This design was run with a modified .lib file in place of the original IHP SG13G2 PDK's. Gate delays, capacitances and power were changed (see the excerpt below), so these are not the results of the original IHP SG13G2. The PDK's .lef, .gds and wire RC files are unchanged.

===== config.mk =====
export PLATFORM = ihp-sg13g2
export DESIGN_NAME = mrv32_mem_arb
export DESIGN_NICKNAME = d
export VERILOG_FILES = /design/src/rtl/mrv32_pkg.sv /design/src/rtl/mrv32_req_slot.sv /design/src/rtl/mrv32_mem_arb.sv
export SDC_FILE = /design/constraint.sdc
export NUM_CORES = 1
export LEC_CHECK = 0
export BUFFER_PORTS_ARGS = -buffer_cell sg13g2_buf_2
export CAP_MARGIN = 30
export CORE_ASPECT_RATIO = 2
export CORE_MARGIN = 25
export CORE_UTILIZATION = 40
export CTS_CLUSTER_DIAMETER = 30
export DETAILED_ROUTE_END_ITERATION = 7
export LIB_FILES = /design/modified/sg13g2_stdcell_typ_1p20V_25C.lib
export PLACE_DENSITY = 0.77
export SLEW_MARGIN = 10
export SYNTH_ARGS = -nofsm -noshare
export SYNTH_HDL_FRONTEND = slang
export SYNTH_SLANG_ARGS = --single-unit

===== constraint.sdc =====
create_clock -name clk -period 1.43 [get_ports clk]
set_input_delay 0.0715 -clock clk [delete_from_list [all_inputs] [get_ports clk]]
set_output_delay 0.0715 -clock clk [all_outputs]
set_load 0.01 [all_outputs]

===== src/rtl/mrv32_pkg.sv =====
// Shared mrv32 definitions: bus widths, strobe constants and
// the owner/state enums used by the memory arbiter.
package mrv32_pkg;

  localparam int ADDR_WIDTH = 32;
  localparam int XLEN       = 32;

  localparam logic [3:0] WSTRB_NONE = 4'b0000;

  typedef enum logic {
    OWN_FETCH = 1'b0,
    OWN_DATA  = 1'b1
  } owner_t;

  typedef enum logic {
    ARB_IDLE    = 1'b0,
    ARB_RD_WAIT = 1'b1
  } arb_state_t;

  function automatic owner_t other_owner(owner_t o);
    return (o == OWN_FETCH) ? OWN_DATA : OWN_FETCH;
  endfunction

endpackage


===== src/rtl/mrv32_req_slot.sv =====
// One-deep pending request register; a load in the same cycle
// as a clear wins, so an issued slot can be refilled at once.
module mrv32_req_slot #(
  parameter int ADDR_WIDTH = 32
) (
  input  logic                  clk,
  input  logic                  rst,
  input  logic                  i_load,
  input  logic                  i_clear,
  input  logic [ADDR_WIDTH-1:0] i_addr,
  input  logic [31:0]           i_wdata,
  input  logic [3:0]            i_wstrb,
  output logic                  o_full,
  output logic [ADDR_WIDTH-1:0] o_addr,
  output logic [31:0]           o_wdata,
  output logic [3:0]            o_wstrb
);

  logic                  r_full;
  logic [ADDR_WIDTH-1:0] r_addr;
  logic [31:0]           r_wdata;
  logic [3:0]            r_wstrb;

  always_ff @(posedge clk or posedge rst) begin
    if (rst) begin
      r_full  <= 1'b0;
      r_addr  <= '0;
      r_wdata <= '0;
      r_wstrb <= '0;
    end else if (i_load) begin
      r_full  <= 1'b1;
      r_addr  <= i_addr;
      r_wdata <= i_wdata;
      r_wstrb <= i_wstrb;
    end else if (i_clear) begin
      r_full  <= 1'b0;
      r_addr  <= '0;
      r_wdata <= '0;
      r_wstrb <= '0;
    end
  end

  assign o_full  = r_full;
  assign o_addr  = r_addr;
  assign o_wdata = r_wdata;
  assign o_wstrb = r_wstrb;

endmodule


===== src/rtl/mrv32_mem_arb.sv =====
// Fetch/LSU arbiter for the shared mrv32 memory bus: buffers one
// request per port, issues one at a time, routes read responses.
module mrv32_mem_arb #(
  parameter int ADDR_WIDTH = mrv32_pkg::ADDR_WIDTH,
  parameter int DATA_PRIO  = 0
) (
  input  logic                  clk,
  input  logic                  rst,
  input  logic                  f_valid,
  input  logic [ADDR_WIDTH-1:0] f_addr,
  output logic [31:0]           f_rdata,
  output logic                  f_rvalid,
  input  logic                  d_valid,
  input  logic [ADDR_WIDTH-1:0] d_addr,
  input  logic [31:0]           d_wdata,
  input  logic [3:0]            d_wstrb,
  output logic [31:0]           d_rdata,
  output logic                  d_rvalid,
  output logic                  m_valid,
  output logic [ADDR_WIDTH-1:0] m_addr,
  output logic [31:0]           m_wdata,
  output logic [3:0]            m_wstrb,
  input  logic [31:0]           m_rdata,
  input  logic                  m_rvalid,
  output logic                  busy,
  output logic                  err
);

  import mrv32_pkg::*;

  localparam logic P_DPRIO = (DATA_PRIO != 0);

  arb_state_t r_state;
  arb_state_t w_state_nxt;
  owner_t     r_owner;
  owner_t     r_rr;
  logic       r_err;

  logic                  w_f_full;
  logic [ADDR_WIDTH-1:0] w_f_addr;
  logic [31:0]           w_f_wdata;
  logic [3:0]            w_f_wstrb;
  logic                  w_d_full;
  logic [ADDR_WIDTH-1:0] w_d_addr;
  logic [31:0]           w_d_wdata;
  logic [3:0]            w_d_wstrb;

  logic w_idle;
  logic w_issue;
  logic w_grant_d;
  logic w_iss_f;
  logic w_iss_d;
  logic w_iss_rd;
  logic w_contest;
  logic w_f_load;
  logic w_d_load;
  logic w_ovf;
  logic w_spur;

  assign w_idle    = (r_state == ARB_IDLE);
  assign w_issue   = w_idle & (w_f_full | w_d_full);
  assign w_contest = w_issue & w_f_full & w_d_full;

  // Contested grant goes to data under strict priority or rr=DATA
  assign w_grant_d = w_d_full &
                     (~w_f_full | P_DPRIO | (r_rr == OWN_DATA));

  assign w_iss_d  = w_issue & w_grant_d;
  assign w_iss_f  = w_issue & ~w_grant_d;
  assign w_iss_rd = w_iss_f |
                    (w_iss_d & (w_d_wstrb == WSTRB_NONE));

  assign w_f_load = f_valid & (~w_f_full | w_iss_f);
  assign w_d_load = d_valid & (~w_d_full | w_iss_d);

  assign w_ovf  = (f_valid & w_f_full & ~w_iss_f) |
                  (d_valid & w_d_full & ~w_iss_d);
  assign w_spur = m_rvalid & w_idle;

  mrv32_req_slot #(.ADDR_WIDTH(ADDR_WIDTH)) u_f_slot (
    .clk     (clk),
    .rst     (rst),
    .i_load  (w_f_load),
    .i_clear (w_iss_f),
    .i_addr  (f_addr),
    .i_wdata (32'h0),
    .i_wstrb (WSTRB_NONE),
    .o_full  (w_f_full),
    .o_addr  (w_f_addr),
    .o_wdata (w_f_wdata),
    .o_wstrb (w_f_wstrb)
  );

  mrv32_req_slot #(.ADDR_WIDTH(ADDR_WIDTH)) u_d_slot (
    .clk     (clk),
    .rst     (rst),
    .i_load  (w_d_load),
    .i_clear (w_iss_d),
    .i_addr  (d_addr),
    .i_wdata (d_wdata),
    .i_wstrb (d_wstrb),
    .o_full  (w_d_full),
    .o_addr  (w_d_addr),
    .o_wdata (w_d_wdata),
    .o_wstrb (w_d_wstrb)
  );

  always_ff @(posedge clk or posedge rst) begin
    if (rst) begin
      r_state <= ARB_IDLE;
    end else begin
      r_state <= w_state_nxt;
    end
  end

  always_comb begin
    w_state_nxt = r_state;
    unique case (r_state)
      ARB_IDLE: begin
        if (w_issue && w_iss_rd) begin
          w_state_nxt = ARB_RD_WAIT;
        end
      end
      ARB_RD_WAIT: begin
        if (m_rvalid) begin
          w_state_nxt = ARB_IDLE;
        end
      end
      default: w_state_nxt = ARB_IDLE;
    endcase
  end

  always_comb begin
    m_valid  = 1'b0;
    m_addr   = '0;
    m_wdata  = '0;
    m_wstrb  = '0;
    f_rvalid = 1'b0;
    f_rdata  = '0;
    d_rvalid = 1'b0;
    d_rdata  = '0;
    busy     = 1'b0;
    unique case (r_state)
      ARB_IDLE: begin
        if (w_iss_d) begin
          m_valid = 1'b1;
          m_addr  = w_d_addr;
          m_wdata = w_d_wdata;
          m_wstrb = w_d_wstrb;
        end else if (w_iss_f) begin
          m_valid = 1'b1;
          m_addr  = w_f_addr;
          m_wdata = w_f_wdata;
          m_wstrb = w_f_wstrb;
        end
      end
      ARB_RD_WAIT: begin
        busy = 1'b1;
        if (m_rvalid && r_owner == OWN_FETCH) begin
          f_rvalid = 1'b1;
          f_rdata  = m_rdata;
        end else if (m_rvalid) begin
          d_rvalid = 1'b1;
          d_rdata  = m_rdata;
        end
      end
      default: ;
    endcase
  end

  always_ff @(posedge clk or posedge rst) begin
    if (rst) begin
      r_owner <= OWN_FETCH;
    end else if (w_issue && w_iss_rd) begin
      r_owner <= w_iss_d ? OWN_DATA : OWN_FETCH;
    end
  end

  // rr moves only when both ports were competing
  always_ff @(posedge clk or posedge rst) begin
    if (rst) begin
      r_rr <= OWN_DATA;
    end else if (w_contest && !P_DPRIO) begin
      r_rr <= other_owner(r_rr);
    end
  end

  always_ff @(posedge clk or posedge rst) begin
    if (rst) begin
      r_err <= 1'b0;
    end else if (w_ovf || w_spur) begin
      r_err <= 1'b1;
    end
  end

  assign err = r_err;

endmodule


===== ihp-sg13g2_excerpts/config.mk =====
# Some lines of ihp-sg13g2/config.mk
# The design's config.mk overrides what is set with ?=.
export DONT_USE_CELLS += \
sg13g2_lgcp_1 \
sg13g2_sighold \
sg13g2_slgcp_1 \
sg13g2_dfrbp_2
export IO_PLACER_V ?= Metal2
export IO_PLACER_H ?= Metal3
export MIN_ROUTING_LAYER    ?= Metal2
export MAX_ROUTING_LAYER    ?= Metal5

===== ihp-sg13g2_excerpts/tech.lef =====
# Some lines of ihp-sg13g2/lef/sg13g2_tech.lef
LAYER Metal2
  TYPE ROUTING ;
  DIRECTION VERTICAL ;
  PITCH 0.48 ;
  WIDTH 0.20 ;
END Metal2
LAYER Metal3
  TYPE ROUTING ;
  DIRECTION HORIZONTAL ;
  PITCH 0.42 ;
  WIDTH 0.20 ;
END Metal3
LAYER Metal4
  TYPE ROUTING ;
  DIRECTION VERTICAL ;
  PITCH 0.48 ;
  WIDTH 0.20 ;
END Metal4
LAYER Metal5
  TYPE ROUTING ;
  DIRECTION HORIZONTAL ;
  PITCH 0.42 ;
  WIDTH 0.20 ;
END Metal5
# Some lines of ihp-sg13g2/lef/sg13g2_stdcell.lef
SITE CoreSite
  CLASS CORE ;
  SIZE 0.48 BY 3.78 ;
END CoreSite

===== ihp-sg13g2_excerpts/setRC.tcl =====
# Some lines of ihp-sg13g2/setRC.tcl
# Resistance in kohm and capacitance in pF, per um of wire. Final timing uses extracted values instead.
set_layer_rc -layer Metal2 -resistance 2.53519E-03 -capacitance 1.69121E-04
set_layer_rc -layer Metal3 -resistance 1.54329E-03 -capacitance 1.82832E-04
set_layer_rc -layer Metal4 -resistance 6.31424E-04 -capacitance 1.66454E-04
set_layer_rc -layer Metal5 -resistance 6.84051E-04 -capacitance 8.57431E-05
set_wire_rc -signal -resistance 2.07259E-03 -capacitance 1.73072E-04
set_wire_rc -clock -resistance 2.48603E-03 -capacitance 1.44812E-04

===== ihp-sg13g2_excerpts/modified/cells.lib =====
/* modified .lib (not the original values) */
/* An excerpt, not the whole library; the values are the modified ones that the flow read. It holds,
   for a selection of cell families, the type with the most total area after synthesis (run 1). Some
   cells of the worst setup path after layout (run 1) are included. Some of that path's arcs have
   their delay table, with only the index points near the path's slews and loads. Where several
   tables fit an arc's edges, the slowest sets its delay; tables that set no delay on this path are
   left out. The other tables are samples, cut to their first index points. Everything else is left
   out. */
/* /design/modified/sg13g2_stdcell_typ_1p20V_25C.lib (modified) */
library (sg13g2_stdcell_typ_1p20V_25C) {
  delay_model : table_lookup;
  capacitive_load_unit (1,pf);
  leakage_power_unit : "1pW";
  time_unit : "1ns";
  voltage_unit : "1V";
  nom_voltage : 1.2;
  power_lut_template (POWER_7x7ds1) {
    variable_1 : input_transition_time;
    variable_2 : total_output_net_capacitance;
  }
  lu_table_template (TIMING_DELAY_7x7ds1) {
    variable_1 : input_net_transition;
    variable_2 : total_output_net_capacitance;
  }
  power_lut_template (passive_POWER_7x1ds1) {
    variable_1 : input_transition_time;
  }
  cell (sg13g2_a21oi_1) {
    area : 9.072;
    cell_leakage_power : 313.667;
    pin (Y) {
      direction : "output";
      function : "!((A1*A2)+B1)";
      max_capacitance : 0.3;
      internal_power () {
        related_pin : "B1";
        rise_power (POWER_7x7ds1) {
          index_1 ("0.0186, 0.0966");
          index_2 ("0.001, 0.0234, 0.039");
          values ( \
            "0.0019843, 0.00238021, 0.00234369", \
            "0.00193171, 0.00216001, 0.00220251" \
          );
        }
      }
    }
    pin (A1) {
      direction : "input";
      capacitance : 0.00343587;
    }
    pin (A2) {
      direction : "input";
      capacitance : 0.00347642;
    }
    pin (B1) {
      direction : "input";
      capacitance : 0.00328125;
    }
  }
  cell (sg13g2_a21oi_2) {
    area : 14.5152;
    pin (Y) {
      direction : "output";
      function : "!((A1*A2)+B1)";
      max_capacitance : 0.6;
      timing () {
        related_pin : "A2";
        timing_sense : negative_unate;
        timing_type : combinational;
        cell_rise (TIMING_DELAY_7x7ds1) {
          index_1 ("0.0186, 0.0966");
          index_2 ("0.001, 0.0468");
          values ( \
            "0.0545651, 0.198724", \
            "0.084047, 0.234176" \
          );
        }
      }
    }
    pin (A1) {
      direction : "input";
      capacitance : 0.00662687;
    }
    pin (A2) {
      direction : "input";
      capacitance : 0.00693152;
    }
    pin (B1) {
      direction : "input";
      capacitance : 0.00642973;
    }
  }
  cell (sg13g2_and2_1) {
    area : 9.072;
    cell_leakage_power : 327.512;
    pin (X) {
      direction : "output";
      function : "(A*B)";
      max_capacitance : 0.3;
      timing () {
        related_pin : "A";
        timing_sense : positive_unate;
        timing_type : combinational;
        cell_rise (TIMING_DELAY_7x7ds1) {
          index_1 ("0.0186, 0.0966, 0.174");
          index_2 ("0.001, 0.0234, 0.039");
          values ( \
            "0.0371266, 0.0756459, 0.10012", \
            "0.0551528, 0.0942172, 0.118648", \
            "0.0669822, 0.106509, 0.131067" \
          );
        }
      }
    }
    pin (A) {
      direction : "input";
      capacitance : 0.0029748;
    }
    pin (B) {
      direction : "input";
      capacitance : 0.00296726;
    }
  }
  cell (sg13g2_buf_2) {
    area : 9.072;
    pin (X) {
      direction : "output";
      function : "A";
      max_capacitance : 0.6;
      timing () {
        related_pin : "A";
        timing_sense : positive_unate;
        timing_type : combinational;
        cell_rise (TIMING_DELAY_7x7ds1) {
          index_1 ("0.0186, 0.0966, 0.174");
          index_2 ("0.001, 0.0468");
          values ( \
            "0.0375658, 0.0845553", \
            "0.0626506, 0.110364", \
            "0.0788811, 0.127587" \
          );
        }
      }
    }
    pin (A) {
      direction : "input";
      capacitance : 0.0021216;
    }
  }
  cell (sg13g2_buf_8) {
    area : 23.5872;
    cell_leakage_power : 1336.89;
    pin (X) {
      direction : "output";
      function : "A";
      max_capacitance : 2.4;
    }
    pin (A) {
      direction : "input";
      capacitance : 0.00693828;
    }
  }
  cell (sg13g2_dfrbpq_1) {
    area : 48.9888;
    cell_leakage_power : 1138.45;
    pin (Q) {
      direction : "output";
      function : "IQ";
      max_capacitance : 0.3;
      timing () {
        related_pin : "CLK";
        timing_sense : non_unate;
        timing_type : rising_edge;
        cell_fall (TIMING_DELAY_7x7ds1) {
          index_1 ("0.0186, 0.0966");
          index_2 ("0.001, 0.0234, 0.039");
          values ( \
            "0.0987424, 0.133836, 0.155988", \
            "0.122812, 0.157986, 0.180226" \
          );
        }
      }
    }
    pin (CLK) {
      direction : "input";
      capacitance : 0.00271429;
      internal_power () {
        rise_power (passive_POWER_7x1ds1) {
          index_1 ("0.0186, 0.0966");
          values ( \
            "0.00905838, 0.00874161" \
          );
        }
      }
    }
    pin (D) {
      direction : "input";
      capacitance : 0.00139123;
    }
    pin (RESET_B) {
      direction : "input";
      capacitance : 0.00498493;
    }
    ff (IQ,IQN) {
      clear : "RESET_B'";
      clocked_on : "CLK";
      next_state : "D";
    }
  }
  cell (sg13g2_inv_1) {
    area : 5.4432;
    cell_leakage_power : 159.398;
    pin (Y) {
      direction : "output";
      function : "!(A)";
      max_capacitance : 0.3;
      timing () {
        related_pin : "A";
        timing_sense : negative_unate;
        timing_type : combinational;
        cell_rise (TIMING_DELAY_7x7ds1) {
          index_1 ("0.0186, 0.0966");
          index_2 ("0.001, 0.0234");
          values ( \
            "0.0156292, 0.0645216", \
            "0.0302734, 0.096808" \
          );
        }
      }
    }
    pin (A) {
      direction : "input";
      capacitance : 0.00235131;
    }
  }
  cell (sg13g2_mux2_1) {
    area : 18.144;
    cell_leakage_power : 504.995;
    pin (X) {
      direction : "output";
      function : "(!S*A0)+(S*A1)";
      max_capacitance : 0.3;
      timing () {
        related_pin : "A0";
        timing_sense : positive_unate;
        timing_type : combinational;
        cell_rise (TIMING_DELAY_7x7ds1) {
          index_1 ("0.0186, 0.0966");
          index_2 ("0.001, 0.0234, 0.039");
          values ( \
            "0.0614324, 0.116346, 0.150862", \
            "0.0890472, 0.144219, 0.178811" \
          );
        }
      }
      internal_power () {
        related_pin : "S";
        rise_power (POWER_7x7ds1) {
          index_1 ("0.0186, 0.0966, 0.174");
          index_2 ("0.001, 0.0234, 0.039");
          values ( \
            "0.00680758, 0.00709303, 0.00711365", \
            "0.00673907, 0.00701005, 0.00705385", \
            "0.00671567, 0.00693355, 0.00697975" \
          );
        }
      }
    }
    pin (A0) {
      direction : "input";
      capacitance : 0.00247469;
    }
    pin (A1) {
      direction : "input";
      capacitance : 0.0025673;
    }
    pin (S) {
      direction : "input";
      capacitance : 0.00449478;
    }
  }
  cell (sg13g2_nand3_1) {
    area : 9.072;
    cell_leakage_power : 242.374;
    pin (Y) {
      direction : "output";
      function : "!(A*B*C)";
      max_capacitance : 0.3;
      timing () {
        related_pin : "C";
        timing_sense : negative_unate;
        timing_type : combinational;
        cell_fall (TIMING_DELAY_7x7ds1) {
          index_1 ("0.0186, 0.0966");
          index_2 ("0.001, 0.0234");
          values ( \
            "0.0348622, 0.117433", \
            "0.0505647, 0.136495" \
          );
        }
      }
    }
    pin (A) {
      direction : "input";
      capacitance : 0.00308135;
    }
    pin (B) {
      direction : "input";
      capacitance : 0.00322015;
    }
    pin (C) {
      direction : "input";
      capacitance : 0.00318771;
    }
  }
  cell (sg13g2_nor3_1) {
    area : 9.072;
    cell_leakage_power : 182.561;
    pin (Y) {
      direction : "output";
      function : "!(A+B+C)";
      max_capacitance : 0.3;
      timing () {
        related_pin : "A";
        timing_sense : negative_unate;
        timing_type : combinational;
        cell_rise (TIMING_DELAY_7x7ds1) {
          index_1 ("0.0186, 0.0966");
          index_2 ("0.001, 0.0234");
          values ( \
            "0.0560396, 0.201189", \
            "0.0747082, 0.221178" \
          );
        }
      }
    }
    pin (A) {
      direction : "input";
      capacitance : 0.002469;
    }
    pin (B) {
      direction : "input";
      capacitance : 0.00247825;
    }
    pin (C) {
      direction : "input";
      capacitance : 0.00237698;
    }
  }
  cell (sg13g2_o21ai_1) {
    area : 9.072;
    cell_leakage_power : 306.469;
    pin (Y) {
      direction : "output";
      function : "!((A1+A2)*B1)";
      max_capacitance : 0.3;
      timing () {
        related_pin : "B1";
        timing_sense : negative_unate;
        timing_type : combinational;
        when : "(!A1 * A2)";
        cell_rise (TIMING_DELAY_7x7ds1) {
          index_1 ("0.0186, 0.0966");
          index_2 ("0.001, 0.0234, 0.039");
          values ( \
            "0.0214933, 0.0851677, 0.128044", \
            "0.0409934, 0.12075, 0.164558" \
          );
        }
      }
    }
    pin (A1) {
      direction : "input";
      capacitance : 0.00364127;
    }
    pin (A2) {
      direction : "input";
      capacitance : 0.00360785;
    }
    pin (B1) {
      direction : "input";
      capacitance : 0.0034664;
    }
  }
  cell (sg13g2_xnor2_1) {
    area : 14.5152;
    cell_leakage_power : 276.569;
    pin (Y) {
      direction : "output";
      function : "!(A^B)";
      max_capacitance : 0.3;
      timing () {
        related_pin : "A";
        timing_sense : non_unate;
        timing_type : combinational;
        cell_rise (TIMING_DELAY_7x7ds1) {
          index_1 ("0.0186, 0.0966");
          index_2 ("0.001, 0.0234");
          values ( \
            "0.056028, 0.192007", \
            "0.0843959, 0.22514" \
          );
        }
      }
    }
    pin (A) {
      direction : "input";
      capacitance : 0.00539692;
    }
    pin (B) {
      direction : "input";
      capacitance : 0.00488478;
    }
  }
}

# results with the modified .lib
; After elaboration in Yosys (flattened, before gate mapping)
; Index checks and enable logic that the tools add are counted.
[op_classes]
bitwise = 27
reduce_logical = 6
muxes = 42
[op_table]
columns = op, n
row1 = 32-bit two-way mux, 17
row2 = 4-bit two-way mux, 7
row3 = 1-bit two-way mux, 17
row4 = 1-bit bitwise AND, 14
row5 = 1-bit NOT, 7
row6 = 1-bit OR, 6
row7 = 4-bit zero test, 1
row8 = 2-bit nonzero test, 2
row9 = 1-bit logical AND, 2
row10 = 1-bit case mux with 2 select lines, 1
row11 = 1-bit logical OR, 1
[word_totals]
regBits = 142
word_cells = 87
out_inout_bits = 137

; Depth between registers and ports, before layout
; Gate-level depths: netlist (run 1).
[depth]
ltp_word = 9
depth_mapped = 7
ltp_nobuf = 3

; Hierarchy
; From an unflattened synthesis (run 1), not the netlist that was laid out.
[unflattened]
cells_unflattened = 862
hier_area_um2 = 13725.9
[modules_own_cells]
columns = mod, seq_area_each_um2, cells_per_inst, area_per_inst_um2, n_inst
row1 = mrv32_req_slot, 3380.2, 263, 5258.1, 2
row2 = mrv32_mem_arb, 196.0, 336, 3209.7, 1

; Worst setup path before layout (run 1)
; Ideal clock, no wire load.
[synth_timing]
path_kind = register to register
startpoint = register r_rr
endpoint = register u_d_slot.r_addr[20], in the netlist u_d_slot.o_addr[20]
stages_incl_launch_ff = 8
t_arrival_ns = 0.584
setup_slack_ns = 0.770
cell_sequence = dfrbpq_1 buf_8 a21oi_2 o21ai_1 buf_4 buf_16 buf_16 mux2_1
[synth_between]
elab_chain_len = 6
word_cells_on_any_way = 7
cone_classes = mux: 1 / bitwise: 5 / reduce/logical: 1
[synth_rtl]
columns = element, line_no
row1 = from (decl), mrv32_mem_arb.sv:36  ; owner_t r_rr;
row2 = from (signal assigned), mrv32_mem_arb.sv:184  ; r_rr <= other_owner(r_rr);
row3 = 1-bit OR (*), mrv32_mem_arb.sv:66  ; (~w_f_full | P_DPRIO | (r_rr == OWN_DATA));
row4 = 1-bit bitwise AND (*), mrv32_mem_arb.sv:65  ; assign w_grant_d = w_d_full &
row5 = 1-bit bitwise AND (*), mrv32_mem_arb.sv:68  ; assign w_iss_d = w_issue & w_grant_d;
row6 = 1-bit OR, mrv32_mem_arb.sv:74  ; assign w_d_load = d_valid & (~w_d_full | w_iss_d);
row7 = 1-bit bitwise AND, mrv32_mem_arb.sv:74
row8 = 32-bit two-way mux or 2-bit nonzero test (tied branches), n/a
row9 = to (signal assigned), mrv32_req_slot.sv:32  ; r_addr <= i_addr;
row10 = to (decl), mrv32_req_slot.sv:20  ; logic [ADDR_WIDTH-1:0] r_addr;
; Every way passes the cells marked *; elsewhere a longest branch is shown, timed or not.
; A chain may end at the register's enable or synchronous reset.

; Worst setup path in the final report (run 1)
[layout_timing]
startpoint = register r_rr
endpoint = output m_addr[6]
[layout_between]
elab_chain_len = 7
word_cells_on_any_way = 8
cone_classes = mux: 3 / bitwise: 5
[layout_rtl]
columns = element, line_no
row1 = 1-bit OR (*), mrv32_mem_arb.sv:66
row2 = 1-bit bitwise AND (*), mrv32_mem_arb.sv:65
row3 = 1-bit NOT, mrv32_mem_arb.sv:69  ; assign w_iss_f = w_issue & ~w_grant_d;
row4 = 1-bit bitwise AND, mrv32_mem_arb.sv:69
row5 = 32-bit two-way mux, mrv32_mem_arb.sv:150  ; end else if (w_iss_f) begin
row6 = 32-bit two-way mux (*), mrv32_mem_arb.sv:145  ; if (w_iss_d) begin
row7 = 32-bit two-way mux (*), mrv32_mem_arb.sv:143  ; unique case (r_state)
row8 = to (decl), mrv32_mem_arb.sv:20  ; output logic [ADDR_WIDTH-1:0] m_addr,
; Marked as above.

; The excerpt's cells in the synthesized netlist (run 1)
[synth_cells_by_type]
columns = cell_type, n, area_um2
row1 = dfrbpq_1, 106, 5192.8
row2 = mux2_1, 100, 1814.4
row3 = a21oi_1, 101, 916.3
row4 = and2_1, 65, 589.7
row5 = inv_1, 106, 577.0
row6 = nor3_1, 36, 326.6
row7 = nand3_1, 34, 308.4
row8 = o21ai_1, 34, 308.4
row9 = buf_8, 12, 283.0
row10 = buf_2, 15, 136.1
row11 = a21oi_2, 1, 14.5
row12 = xnor2_1, 1, 14.5
row13 = other types (12), 54, 595.0
row14 = total, 665, 11076.8

; Slew, load and delay along the final worst setup path (run 1)
; Loads are pin plus wire capacitance. Wire resistance can move a delay away from a plain table lookup.
[layout_launch]
path_kind = register to output
launch_clk_at_ns = 0.1720
[layout_path_arcs]
columns = cell_type, arc, edges, input_wire_delay_ns, input_transition_ns, fanout, load_pF, arc_delay_ns, out_arrival_ns
row1 = dfrbpq_1, CLK to Q, rise to fall, 0.0000, 0.0170, 4, 0.0224, 0.1316, 0.3035
row2 = a21oi_2, A2 to Y, fall to rise, 0.0003, 0.0489, 6, 0.0265, 0.1474, 0.4512
row3 = buf_1, A to X, rise to rise, 0.0003, 0.1406, 6, 0.0286, 0.1178, 0.5693
row4 = buf_1, A to X, rise to rise, 0.0004, 0.0824, 8, 0.0379, 0.1228, 0.6924
row5 = buf_1, A to X, rise to rise, 0.0007, 0.1072, 5, 0.0204, 0.0959, 0.7890
row6 = buf_1, A to X, rise to rise, 0.0002, 0.0612, 8, 0.0334, 0.1081, 0.8973
row7 = nand3_1, C to Y, rise to fall, 0.0003, 0.0948, 1, 0.0056, 0.0680, 0.9656
row8 = o21ai_1, B1 to Y, fall to rise, 0.0001, 0.0482, 1, 0.0075, 0.0492, 1.0149
row9 = buf_2, A to X, rise to rise, 0.0001, 0.0913, 1, 0.0136, 0.0739, 1.0889
[layout_path_end]
t_arrival_ns = 1.0892
required_time_ns = 1.3585
setup_slack_ns = 0.2693

# results with the modified .lib
==> impl_results.md, run 1 <==
- Status: complete, but fails checks
- Violated checks: max-fanout violations
- Slew Viols, Final: 0
- Switching share of power: 33.93%
- Register area share after synthesis: 46.88%
- Max clock buf depth: 2
- Max cap viols: 0
- Routed vias: 5795
- Clock power frac: 17.7%
- DRC errors left: 0
- Worst-margin pin slew: 283.5 ps
- Net Sw Power: 4085 µW
- HP Start: d_wdata[20]
- Post_cts resized: 0
- Final setup vio count: 0
- FF-to-FF End: u_d_slot.o_addr[8]
- Antenna-violating nets left: 0
- DR WL Metal4: 481 µm
- Worst EP required: 1360 ps
- Reg power frac: 41.5%
- Port Buffers: 273
- Synth Instances: 665
- Critical R2R Launch: r_rr
- Global Route Usage Sum: 8.374%
- HPWL Detailed: 25560 µm
- Total core area: 27010 µm²
- P_leak: 1.346 µW
- Post-Synthesis Mean Instance Area: 16.66 µm²
- DR pass1 iterations: 5
- Root Driver: buf_8
- Share of cells above drive strength 1: 29.11%
- Tap Count: 0
- Die Ht: 285.3 µm
- # diodes: 0
- Vias in the first global route: 5840
- TritonCTS Sinks: 106
- Hold path depth: 2
- Setup clock skew after layout: 9.979 ps
- Nature of the critical path endpoint: output port
- H-Tree Depth: 4
- Placed inst area: 13520 µm²
- Setup TNS: 0 ps
- Syn. warnings: 1
- Most used DFF post-synth: dfrbpq_1
- Setup Buffers After CTS: 0
- Setup Crit Path Kind: flop to output port
- Peak supply drop: 8762 µV
- Arr. time, crit path: 1090 ps
- CTS tree: built
- Peak Freq: 861.6 MHz
- Reg2Reg Depth: 5
- Largest net degree at the start of global routing: 17
- Metal2 Wirelength: 15400 µm
- Chip Width: 167.7 µm
- Hold Path Sink: u_d_slot.o_wdata[20]
- Internal power: 7953 µW
- Fin crit period: 1161 ps
- # IOs: 274
- First-pass GRT wire length: 44060 µm
- Final nets: 1174
- Area growth from synthesis to layout: 34.58%
- Avg WL per Cell: 29.78 µm
- Total wire length: 31000 µm
- RSZ-0062 raised after global routing: false
- Final instance area: 14910 µm²
- Max-fanout violation count: 1
- Routed wl Metal3: 15120 µm
- Syn_nets: 802
- Initial DRC count: 310
- Yosys reg bits: 106
- Post-Syn Area: 11080 µm²
- Final Wtd Congestion: 0.6546
- Final period utilization: 81.16%
- Worst skew pair latency: 180 ps
- Hold Crit Class: input port to flop
- Die area: 47840 µm²
- Comb pwr share: 40.8%
- Synth cell types: 24
- CP Launch Type: flop
- Row count: 61
- Max-Slew Margin vs Limit: 88.69%
- CTS Buf Count: 17
- Clk slew on worst S/H paths: 20 ps
- Fin. Hold Viols: 0
- Drt via density: 5.567
- Flop2flop setup slack: 390 ps
- Initial Utilization: 41.02%
- Pwr per Cell Area: 807.6 nW/µm²
- Grt ovf: 0
- Worst Path Max Fanout: 8
- Initial antenna violation count: 0
state kept, by name (all words and copies together) (netlist names):
register	count
err	1
r_owner	1
r_rr	1
r_state	1
u_d_slot.o_addr	32
u_d_slot.o_full	1
u_d_slot.o_wdata	32
u_d_slot.o_wstrb	4
u_f_slot.o_addr	32
u_f_slot.o_full	1
area by class of cell:
type	count	area, µm²
clock buffers	23	836.4
flip-flops and latches	106	5193
inverters	106	578.8
multi-input cells	389	4462
repair buffers	417	3837
fillers	1497	12100
per-layer routing:
metal   up-vias  part of all wire [%]  GRT usage (%)
Metal4        0                   1.6              0
Metal2     2665                    50          19.84
Metal3      114                    49          14.23
Metal5        -                     0              0
Metal1     3016                     -              -
what timing repair did:
action                                 4_1_cts  5_1_grt
endpoints found under the hold margin        0       34
setup endpoints to repair                    0        0
hold buffers                                 0       34
worst max-delay path by stage:
stage               startpoint                   to  cells after the start
floorplan                  rst                  err                      1
global placement          r_rr  u_d_slot.o_wdata[4]                      5
detailed placement        r_rr   u_d_slot.o_addr[3]                      5
CTS                       r_rr            m_addr[6]                      8
global route              r_rr            m_addr[6]                      8
finish                    r_rr            m_addr[6]                      8
Yosys cell counts, drive strengths merged (2+ instances only):
master    n  area (µm²)
a22oi     2       21.70
o21ai    34       308.4
dfrbpq  106        5193
nand2b    2       18.14
nor3     36       326.6
inv     106       577.0
nor2b     2       18.14
nand2     4       32.66
a21oi   102       930.8
nor2      2       14.52
nand3    34       308.4
and2     65       589.7
buf      64       845.5
mux2    100        1814
a21o      3       38.10
metrics by stage:
step / instances / hold WS, ps / utilization (%) / power (µW) / setup WS [ps]
6_report: 1041 / 31.35 / 55.20 / 12040 / 269.3
5_1_grt: 1041 / 0.7683 / 55.20 / 12870 / 128.7
4_1_cts: 1007 / 11.64 / 53.14 / 12070 / 253.6
3_5_place_dp: 984 / 202.3 / 50.05 / 9884 / 360.6
3_3_place_gp: 984 / 199.9 / 50.05 / 9777 / 388.8
2_1_floorplan: 665 / 139.2 / - / 8505 / 584.7
cells by family (layout without fill, tap and decap cells):
kind of cell              after synthesis  count (layout)  share of synthesized area (%)
and+or+nand+nor                       146             146                          11.91
AOI/OAI and AO/OA                     142             142                          11.86
xor gates and xnor gates                1               1                         0.1310
muxes                                 100             100                          16.38
buffers and inverters                 170             546                          12.84
DFF                                   106             106                          46.88
placed cells by master (no fill, tap or decap):
cell type / count
buf_8: 1
mux2_1: 100
nand2_2: 1
nor3_1: 36
buf_4: 6
nand3_1: 34
a21oi_2: 1
nor2b_1: 2
dlygate4sd3_1: 34
dfrbpq_1: 106
o21ai_1: 34
nor2_1: 2
nand2_1: 3
a221oi_1: 1
buf_16: 16
nand2b_1: 2
a21o_1: 3
a22oi_1: 2
buf_1: 106
inv_1: 105
xnor2_1: 1
a21oi_1: 101
and2_1: 65
nor4_1: 1
buf_2: 277
inv_2: 1
critical path, stage by stage (launching register included):
cell and delay, ps:
dfrbpq_1 130, a21oi_2 150, buf_1 120, buf_1 120, buf_1 100, buf_1 110, nand3_1 70, o21ai_1 50
buf_2 70
power groups by stage:
stage	clock, µW	combinational, µW	sequential [µW]
2_1_floorplan	0	3570	4930
3_3_place_gp	0	4780	4990
3_5_place_dp	0	4860	5020
4_1_cts	2170	4900	5000
5_1_grt	2290	5510	5080
6_report	2130	4910	5000
Note: power is estimated with default switching activity, not from simulation.
==> inputs of run 2 (changes only) <==
--- a/config.mk
+++ b/config.mk
@@ -5,6 +5,7 @@
 export SDC_FILE = /design/constraint.sdc
 export NUM_CORES = 1
 export LEC_CHECK = 0
+export ABC_AREA = 1
 export BUFFER_PORTS_ARGS = -buffer_cell sg13g2_buf_2
 export CAP_MARGIN = 30
 export CORE_ASPECT_RATIO = 2
@@ -13,7 +14,7 @@
 export CTS_CLUSTER_DIAMETER = 30
 export DETAILED_ROUTE_END_ITERATION = 7
 export LIB_FILES = /design/modified/sg13g2_stdcell_typ_1p20V_25C.lib
-export PLACE_DENSITY = 0.77
+export PLACE_DENSITY = 0.78
 export SLEW_MARGIN = 10
 export SYNTH_ARGS = -nofsm -noshare
 export SYNTH_HDL_FRONTEND = slang
==> constraint.sdc (replaced) <==
create_clock -name clk -period 1 [get_ports clk]
set_input_delay 0.05 -clock clk [delete_from_list [all_inputs] [get_ports clk]]
set_output_delay 0.05 -clock clk [all_outputs]
set_load 0.01 [all_outputs]
# results with the modified .lib
==> run 2 against run 1 <==
Compared with the run above: the run still ends with max-fanout violations unresolved; clock-buffer cell count did not move; routed wire length is 1.5% higher; sequential share of layout area shrank 0.70 points; cell area is 2.1% higher; power up 34%; largest cell class unchanged; largest power group unchanged.
==> impl_results.md, run 2 <==
- Peak Freq: 1103 MHz
- # IOs: 274 (unchanged)
- Routed vias: 5982 (+3.2%)
- Die area: 45300 µm² (-5.3%)
- Final setup vio count: 0 (unchanged)
- Max-Slew Margin vs Limit: 92.44% (+3.8 points)
- DRC errors left: 0 (unchanged)
- Slew Viols, Final: 0 (unchanged)
- Initial antenna violation count: 0 (unchanged)
- CP Launch Type: flop
- Metal2 Wirelength: 16160 µm (+4.9%)
- Share of cells above drive strength 1: 32.24% (+3.1 points)
- RSZ-0062 raised after global routing: false
- Largest net degree at the start of global routing: 17 (unchanged)
- Worst EP required: 950 ps (-410 ps)
- CP Buf/Inv Count: 3 (-2)
- Row count: 59 (-3.3%)
- Total wire length: 31470 µm (+1.5%)
- Root Driver: buf_8
- Synth cell types: 20 (-17%)
- P_leak: 1.212 µW (-9.9%)
- Top post-synthesis cells by area: dfrbpq_1 50%, nand2_1 20%, nand2_2 6.5%
- Worst setup startpoint: r_state
- Fin crit period: 906.5 ps
- Clk slew on worst S/H paths: 20 ps (about the same)
- Util after Layout: 60.49% (+5.3 points)
- Syn. warnings: 1 (unchanged)
- Layout Cells excl Fill: 1163 (+12%)
- Area growth from synthesis to layout: 47.61%
- Leading area contributor after synthesis: dfrbpq_1
- Final Wtd Congestion: 0.6552 (about the same)
- CP dominant cell by count: buf_1
- Setup TNS: 0 ps (unchanged)
- Initial DRC count: 268 (-14%)
- Violated checks: max-fanout violations
- Final hold slack: 18.96 ps (-12.39 ps)
- Commonest cells post-synth: 282 x nand2_1, 106 x dfrbpq_1, 73 x inv_1
- Chip Width: 163.5 µm (-2.5%)
- Worst-margin pin slew: 189.5 ps (-94.04 ps)
- Avg WL per Cell: 27.06 µm (-9.1%)
- Critical path cell sequence: nor2_2 -> nand2_1 -> buf_1 -> buf_1 -> o21ai_1 -> buf_2
- Status: complete, but fails checks
- Fin. Hold Viols: 0 (unchanged)
- Worst skew pair latency: 170 ps (about the same)
- DR pass1 iterations: 4 (-1)
- Max incr delay on CP: 150 ps (about the same)
- Max Used Layer: Metal4
- Global Route Usage Sum: 9.181% (+0.81 points)
- Peak supply drop: 18390 µV (+110%)
- Max clock buf depth: 2 (unchanged)
- CTS tree: built
- Die Ht: 277.0 µm (-2.9%)
- Nature of the critical path endpoint: output port
- Post-Syn Area: 10310 µm² (-6.9%)
- Commonest non-fill, non-tap cell in the layout: nand2_1
- Synth Instances: 721 (+8.4%)
- TritonCTS Sinks: 106 (unchanged)
- HP Start: d_valid
- # diodes: 0 (unchanged)
- Yosys reg bits: 106 (unchanged)
- Yosys top cell area share: 50.37% (+3.5 points)
- Critical R2R Launch: r_state
- Post-route total power: 16090 µW (+34%)
- Hold Crit Class: input port to flop
- Max-fanout violation count: 1 (unchanged)
- HPWL Detailed: 24510 µm (-4.1%)
- Final nets: 1296 (+10%)
- Setup clock skew after layout: 2.487 ps (-7.492 ps)
- Antenna-violating nets left: 0 (unchanged)
- Vias in the first global route: 6040 (+3.4%)
- Grt ovf: 0 (unchanged)
- Worst Path Max Fanout: 7 (-1)
- Total core area: 25160 µm² (-6.8%)
- Most frequent cells in the layout: 282 x nand2_1, 279 x buf_2, 105 x dfrbpq_1
- Top delay family on crit path: buffers and inverters
- Initial Utilization: 40.98% (about the same)
- Tap Count: 0 (unchanged)
- Syn_nets: 858 (+7.0%)
- First-pass GRT wire length: 45550 µm (+3.4%)
- Most common cell in the netlist: nand2_1
- Setup Buffers After CTS: 0 (unchanged)
- Arr. time, crit path: 860 ps (-230 ps)
- Flop2flop setup slack: 270 ps (-120 ps)
- CP max stage cell: dfrbpq_1
- Most used DFF post-synth: dfrbpq_1
- CTS Buf Count: 17 (unchanged)
- Port Buffers: 273 (unchanged)
- DR WL Metal4: 1273 µm (+160%)
- Setup Crit Path Kind: flop to output port
- Register area share after synthesis: 50.37% (+3.5 points)
- Cells after DPL: 1039 (+5.6%)
- Routed wl Metal3: 14040 µm (-7.1%)
- Drt via density: 5.144 (-7.6%)
- Max cap viols: 0 (unchanged)
- Pwr per Cell Area: 1057 nW/µm² (+31%)
- H-Tree Depth: 4 (unchanged)
- Final period utilization: 90.65%
- Post-Synthesis Mean Instance Area: 14.30 µm² (-14%)
[run 2: changes by cell type after synthesis, moves of 7 or more]
cell	delta
nand2_1	+279
mux2_1	-100
a21oi_1	-99
nor2_1	+69
and2_1	-65
nand2_2	+61
nor3_1	-36
inv_1	-33
nor2b_1	+33
nand3_1	-30
buf_1	-23
buf_4	+7
[run 2: stage by stage]
stage | cell area [µm²] | setup slack [ps]
6_report | 15220 | 93.47
3_3_place_gp | 12730 | 262.7
4_1_cts | 15200 | 34.95
3_5_place_dp | 12730 | 229.5
5_1_grt | 15220 | 2.864
2_1_floorplan | 10310 | 176.2
[run 2: metal layers]
layer	global-route usage [%]	up-vias
Metal1	-	3092
Metal2	23.66	2720
Metal3	13.72	170
Metal4	0.3858	0
Metal5	0	-
[run 2: layout make-up]
cell class,instances,area (µm²)
fill,1326,9939
sequential,106,5195
timing repair buffer,459,4754
multi-input combinational,495,3975
clock buffer,23,836.4
inverter,80,457.2
[run 2: worst paths after layout]
| kind | end | cells after the start |
|---|---|---|
| worst max register to register | u_d_slot.o_addr[12] | 8 |
| max in group asynchronous | u_d_slot.o_wdata[24] | 4 |
| min in group asynchronous | u_f_slot.o_addr[30] | 2 |
| worst min register to register | u_d_slot.o_addr[7] | 2 |
| worst min-delay path | u_d_slot.o_full | 3 |
| worst max-delay path | m_addr[17] | 6 |
[run 2: repair_timing]
item / in CTS / in global routing
hold buffers: 100 / 1
endpoints found under the setup margin: 0 / 21
resized for setup: 0 / 3
hold endpoints to repair: 100 / 1
[run 2: power by group]
group	internal (µW)	switching (µW)
Clock	1870	1160
Combinational	1850	3910
Sequential	6690	609
[run 2: kinds of logic after synthesis]
| logic type | Yosys count | synth area share [%] |
|---|---|---|
| AO/OA/AOI/OAI | 36 | 3.168 |
| flip-flops | 106 | 50.37 |
| buffers and inverters | 120 | 11.07 |
| AND/OR/NAND/NOR | 458 | 35.25 |
| XOR/XNOR | 1 | 0.1408 |
[run 2: worst min-delay path: stages]
cell and delay, ps:
buf_2 50, inv_1 30, nand2_1 30
==> inputs of run 3 (changes only) <==
--- a/config.mk
+++ b/config.mk
@@ -14,7 +14,7 @@
 export CTS_CLUSTER_DIAMETER = 30
 export DETAILED_ROUTE_END_ITERATION = 7
 export LIB_FILES = /design/modified/sg13g2_stdcell_typ_1p20V_25C.lib
-export PLACE_DENSITY = 0.78
+export PLACE_DENSITY = 0.74
 export SLEW_MARGIN = 10
 export SYNTH_ARGS = -nofsm -noshare
 export SYNTH_HDL_FRONTEND = slang
# results with the modified .lib
==> run 3 against run 2 <==
Compared with the run above: the flow still finishes with violations (max-fanout violations); clock power hardly changed; routed wire length is 3.5% lower; clock skew increased by 3.8 ps; sequential share of layout area about the same; first-iteration DRC count grew 20%; die area stayed put; sequential power hardly changed; global-route usage down 0.31 points; power is 0.49% lower; worst hold slack improved by 17 ps; critical path type unchanged; highest routed layer is now Metal5.
==> impl_results.md, run 3 (synthesis gave the netlist of run 2 again) <==
- Status: complete, but fails checks
- Violated checks: max-fanout violations
- Arr. time, crit path: 840 ps (-20 ps)
- Pwr per Cell Area: 1053 nW/µm² (-0.40%)
- Post-route total power: 16010 µW (-0.49%)
- Drt via density: 5.056 (-1.7%)
- Slew Viols, Final: 0 (unchanged)
- Max-Slew Margin vs Limit: 93.01% (+0.57 points)
- Setup clock skew after layout: 6.304 ps (+3.817 ps)
- RSZ-0062 raised after global routing: false
- Worst skew pair latency: 170 ps (about the same)
- First-pass GRT wire length: 44050 µm (-3.3%)
- Setup TNS: 0 ps (unchanged)
- Total core area: 25160 µm² (unchanged)
- Worst-margin pin slew: 175.2 ps (-14.32 ps)
- Final Wtd Congestion: 0.6499 (-0.81%)
- Initial DRC count: 321 (+20%)
- CTS tree: built
- H-Tree Depth: 4 (unchanged)
- Commonest non-fill, non-tap cell in the layout: buf_2
- Fin. Hold Viols: 0 (unchanged)
- CP dominant cell by count: buf_2
- Area of the multi-input gates: 3979 µm² (about the same)
- Final setup vio count: 0 (unchanged)
- Max incr delay on CP: 140 ps (about the same)
- Antenna-violating nets left: 0 (unchanged)
- Total wire length: 30360 µm (-3.5%)
- Setup Crit Path Kind: flop to output port
- Die Ht: 277.0 µm (unchanged)
- Initial antenna violation count: 0 (unchanged)
- Initial Utilization: 40.98% (unchanged)
- Final period utilization: 89.15% (-1.5 points)
- Clk slew on worst S/H paths: 20 ps (about the same)
- Avg WL per Cell: 26.22 µm (-3.1%)
- Routed vias: 5855 (-2.1%)
- Max-fanout violation count: 1 (unchanged)
- Most frequent cells in the layout: 284 x buf_2, 281 x nand2_1, 105 x dfrbpq_1
- Port Buffers: 273 (unchanged)
- Critical path cell sequence: nor2_2 -> nand2_2 -> buf_2 -> buf_2 -> buf_2 -> o21ai_1 -> buf_2
- DRC errors left: 0 (unchanged)
- Area growth from synthesis to layout: 47.47% (about the same)
- Row count: 59 (unchanged)
- Peak supply drop: 28510 µV (+55%)
- CP Launch Type: flop
- Share of cells above drive strength 1: 32.90% (+0.66 points)
- Root Driver: buf_8
- Grt ovf: 0 (unchanged)
- Hold Crit Class: input port to flop
- CTS Buf Count: 17 (unchanged)
- FF+latch area: 5195 µm² (unchanged)
- Tap Count: 0 (unchanged)
- TritonCTS Sinks: 106 (unchanged)
- # IOs: 274 (unchanged)
- # diodes: 0 (unchanged)
- Chip Width: 163.5 µm (unchanged)
- CP max stage cell: dfrbpq_1
- Worst EP required: 950 ps (about the same)
- Worst Path Max Fanout: 8 (+1)
- Util after Layout: 60.43% (about the same)
- DR pass1 iterations: 5 (+1)
- HPWL Detailed: 23830 µm (-2.8%)
- Max cap viols: 0 (unchanged)
- Peak Freq: 1122 MHz (+1.7%)
- Fin crit period: 891.5 ps (-15.00 ps)
- Final nets: 1291 (-0.39%)
- Largest net degree at the start of global routing: 17 (unchanged)
- Max clock buf depth: 2 (unchanged)
- Die area: 45300 µm² (unchanged)
- # fillers: 1301 (-1.9%)
- Nature of the critical path endpoint: output port
- Global Route Usage Sum: 8.872% (-0.31 points)
- P_leak: 1.216 µW (+0.34%)
- Vias in the first global route: 5902 (-2.3%)
run 3: cell types whose count changed in the layout (fill, tap and decap cells not counted):
| cell | change |
|---|---|
| buf_2 | +5 |
| nand2_2 | +1 |
| nand2_1 | -1 |
| dlygate4sd3_1 | +1 |
| buf_1 | -11 |
run 3: stage by stage:
step	hold WS (ps)	instance area, µm²	setup slack [ps]	instances
after floorplan	108.6	10310	176.2	721
after global placement	152.4	12690	204.8	1033
after detailed placement	152.4	12690	170.8	1033
after CTS	2.276	15180	16.08	1157
after global routing	28.79	15200	11.17	1158
final	36.06	15200	108.5	1158
run 3: layout make-up:
class,count,share of cell area [%]
Clock buffer,23,5.502
Multi-Input combinational cell,495,26.17
Inverter,80,3.008
Timing Repair Buffer,454,31.15
Sequential cell,106,34.17
run 3: final timing paths:
| kind | slack, ps | from | to | depth (start not counted) |
|---|---|---|---|---|
| setup / recovery | 110 | r_state | m_addr[11] | 7 |
| hold / removal | 40 | m_rvalid | r_state | 3 |
| setup reg to reg | 260 | r_state | u_d_slot.o_wdata[10] | 8 |
| hold reg to reg | 170 | u_d_slot.o_wdata[8] | u_d_slot.o_wdata[8] | 2 |
| max in group asynchronous | 620 | rst | u_f_slot.o_addr[14] | 4 |
| min in group asynchronous | 60 | rst | u_d_slot.o_addr[28] | 2 |
run 3: timing repair:
item,in CTS,in global routing
endpoints found under the setup margin,19,25
hold buffers,101,1
gates resized for setup,2,5
setup buffers,0,0
endpoints found under the hold margin,101,1
gates cloned,0,0
run 3: routing by layer:
layer / routed length [µm] / vias up / global-route usage (%)
Metal2: 15560 / 2653 / 22.24
Metal1: - / 3083 / -
Metal3: 14150 / 117 / 14.05
Metal4: 626 / 2 / 0
Metal5: 23 / - / 0
run 3: critical path: cells and delay by family (launching register included):
| family | cells | cell delay (ps) |
|---|---|---|
| buffers and inverters | 4 | 330 |
| flip-flops | 1 | 140 |
| AO/OA/AOI/OAI | 1 | 90 |
| AND/OR/NAND/NOR | 2 | 100 |
run 3: power by group:
| part | total (µW) | switching [µW] | internal [µW] |
|---|---|---|---|
| clock network | 3020 | 1160 | 1870 |
| logic | 5680 | 3840 | 1840 |
| registers | 7310 | 614 | 6690 |
| total | 16000 | 5610 | 10400 |
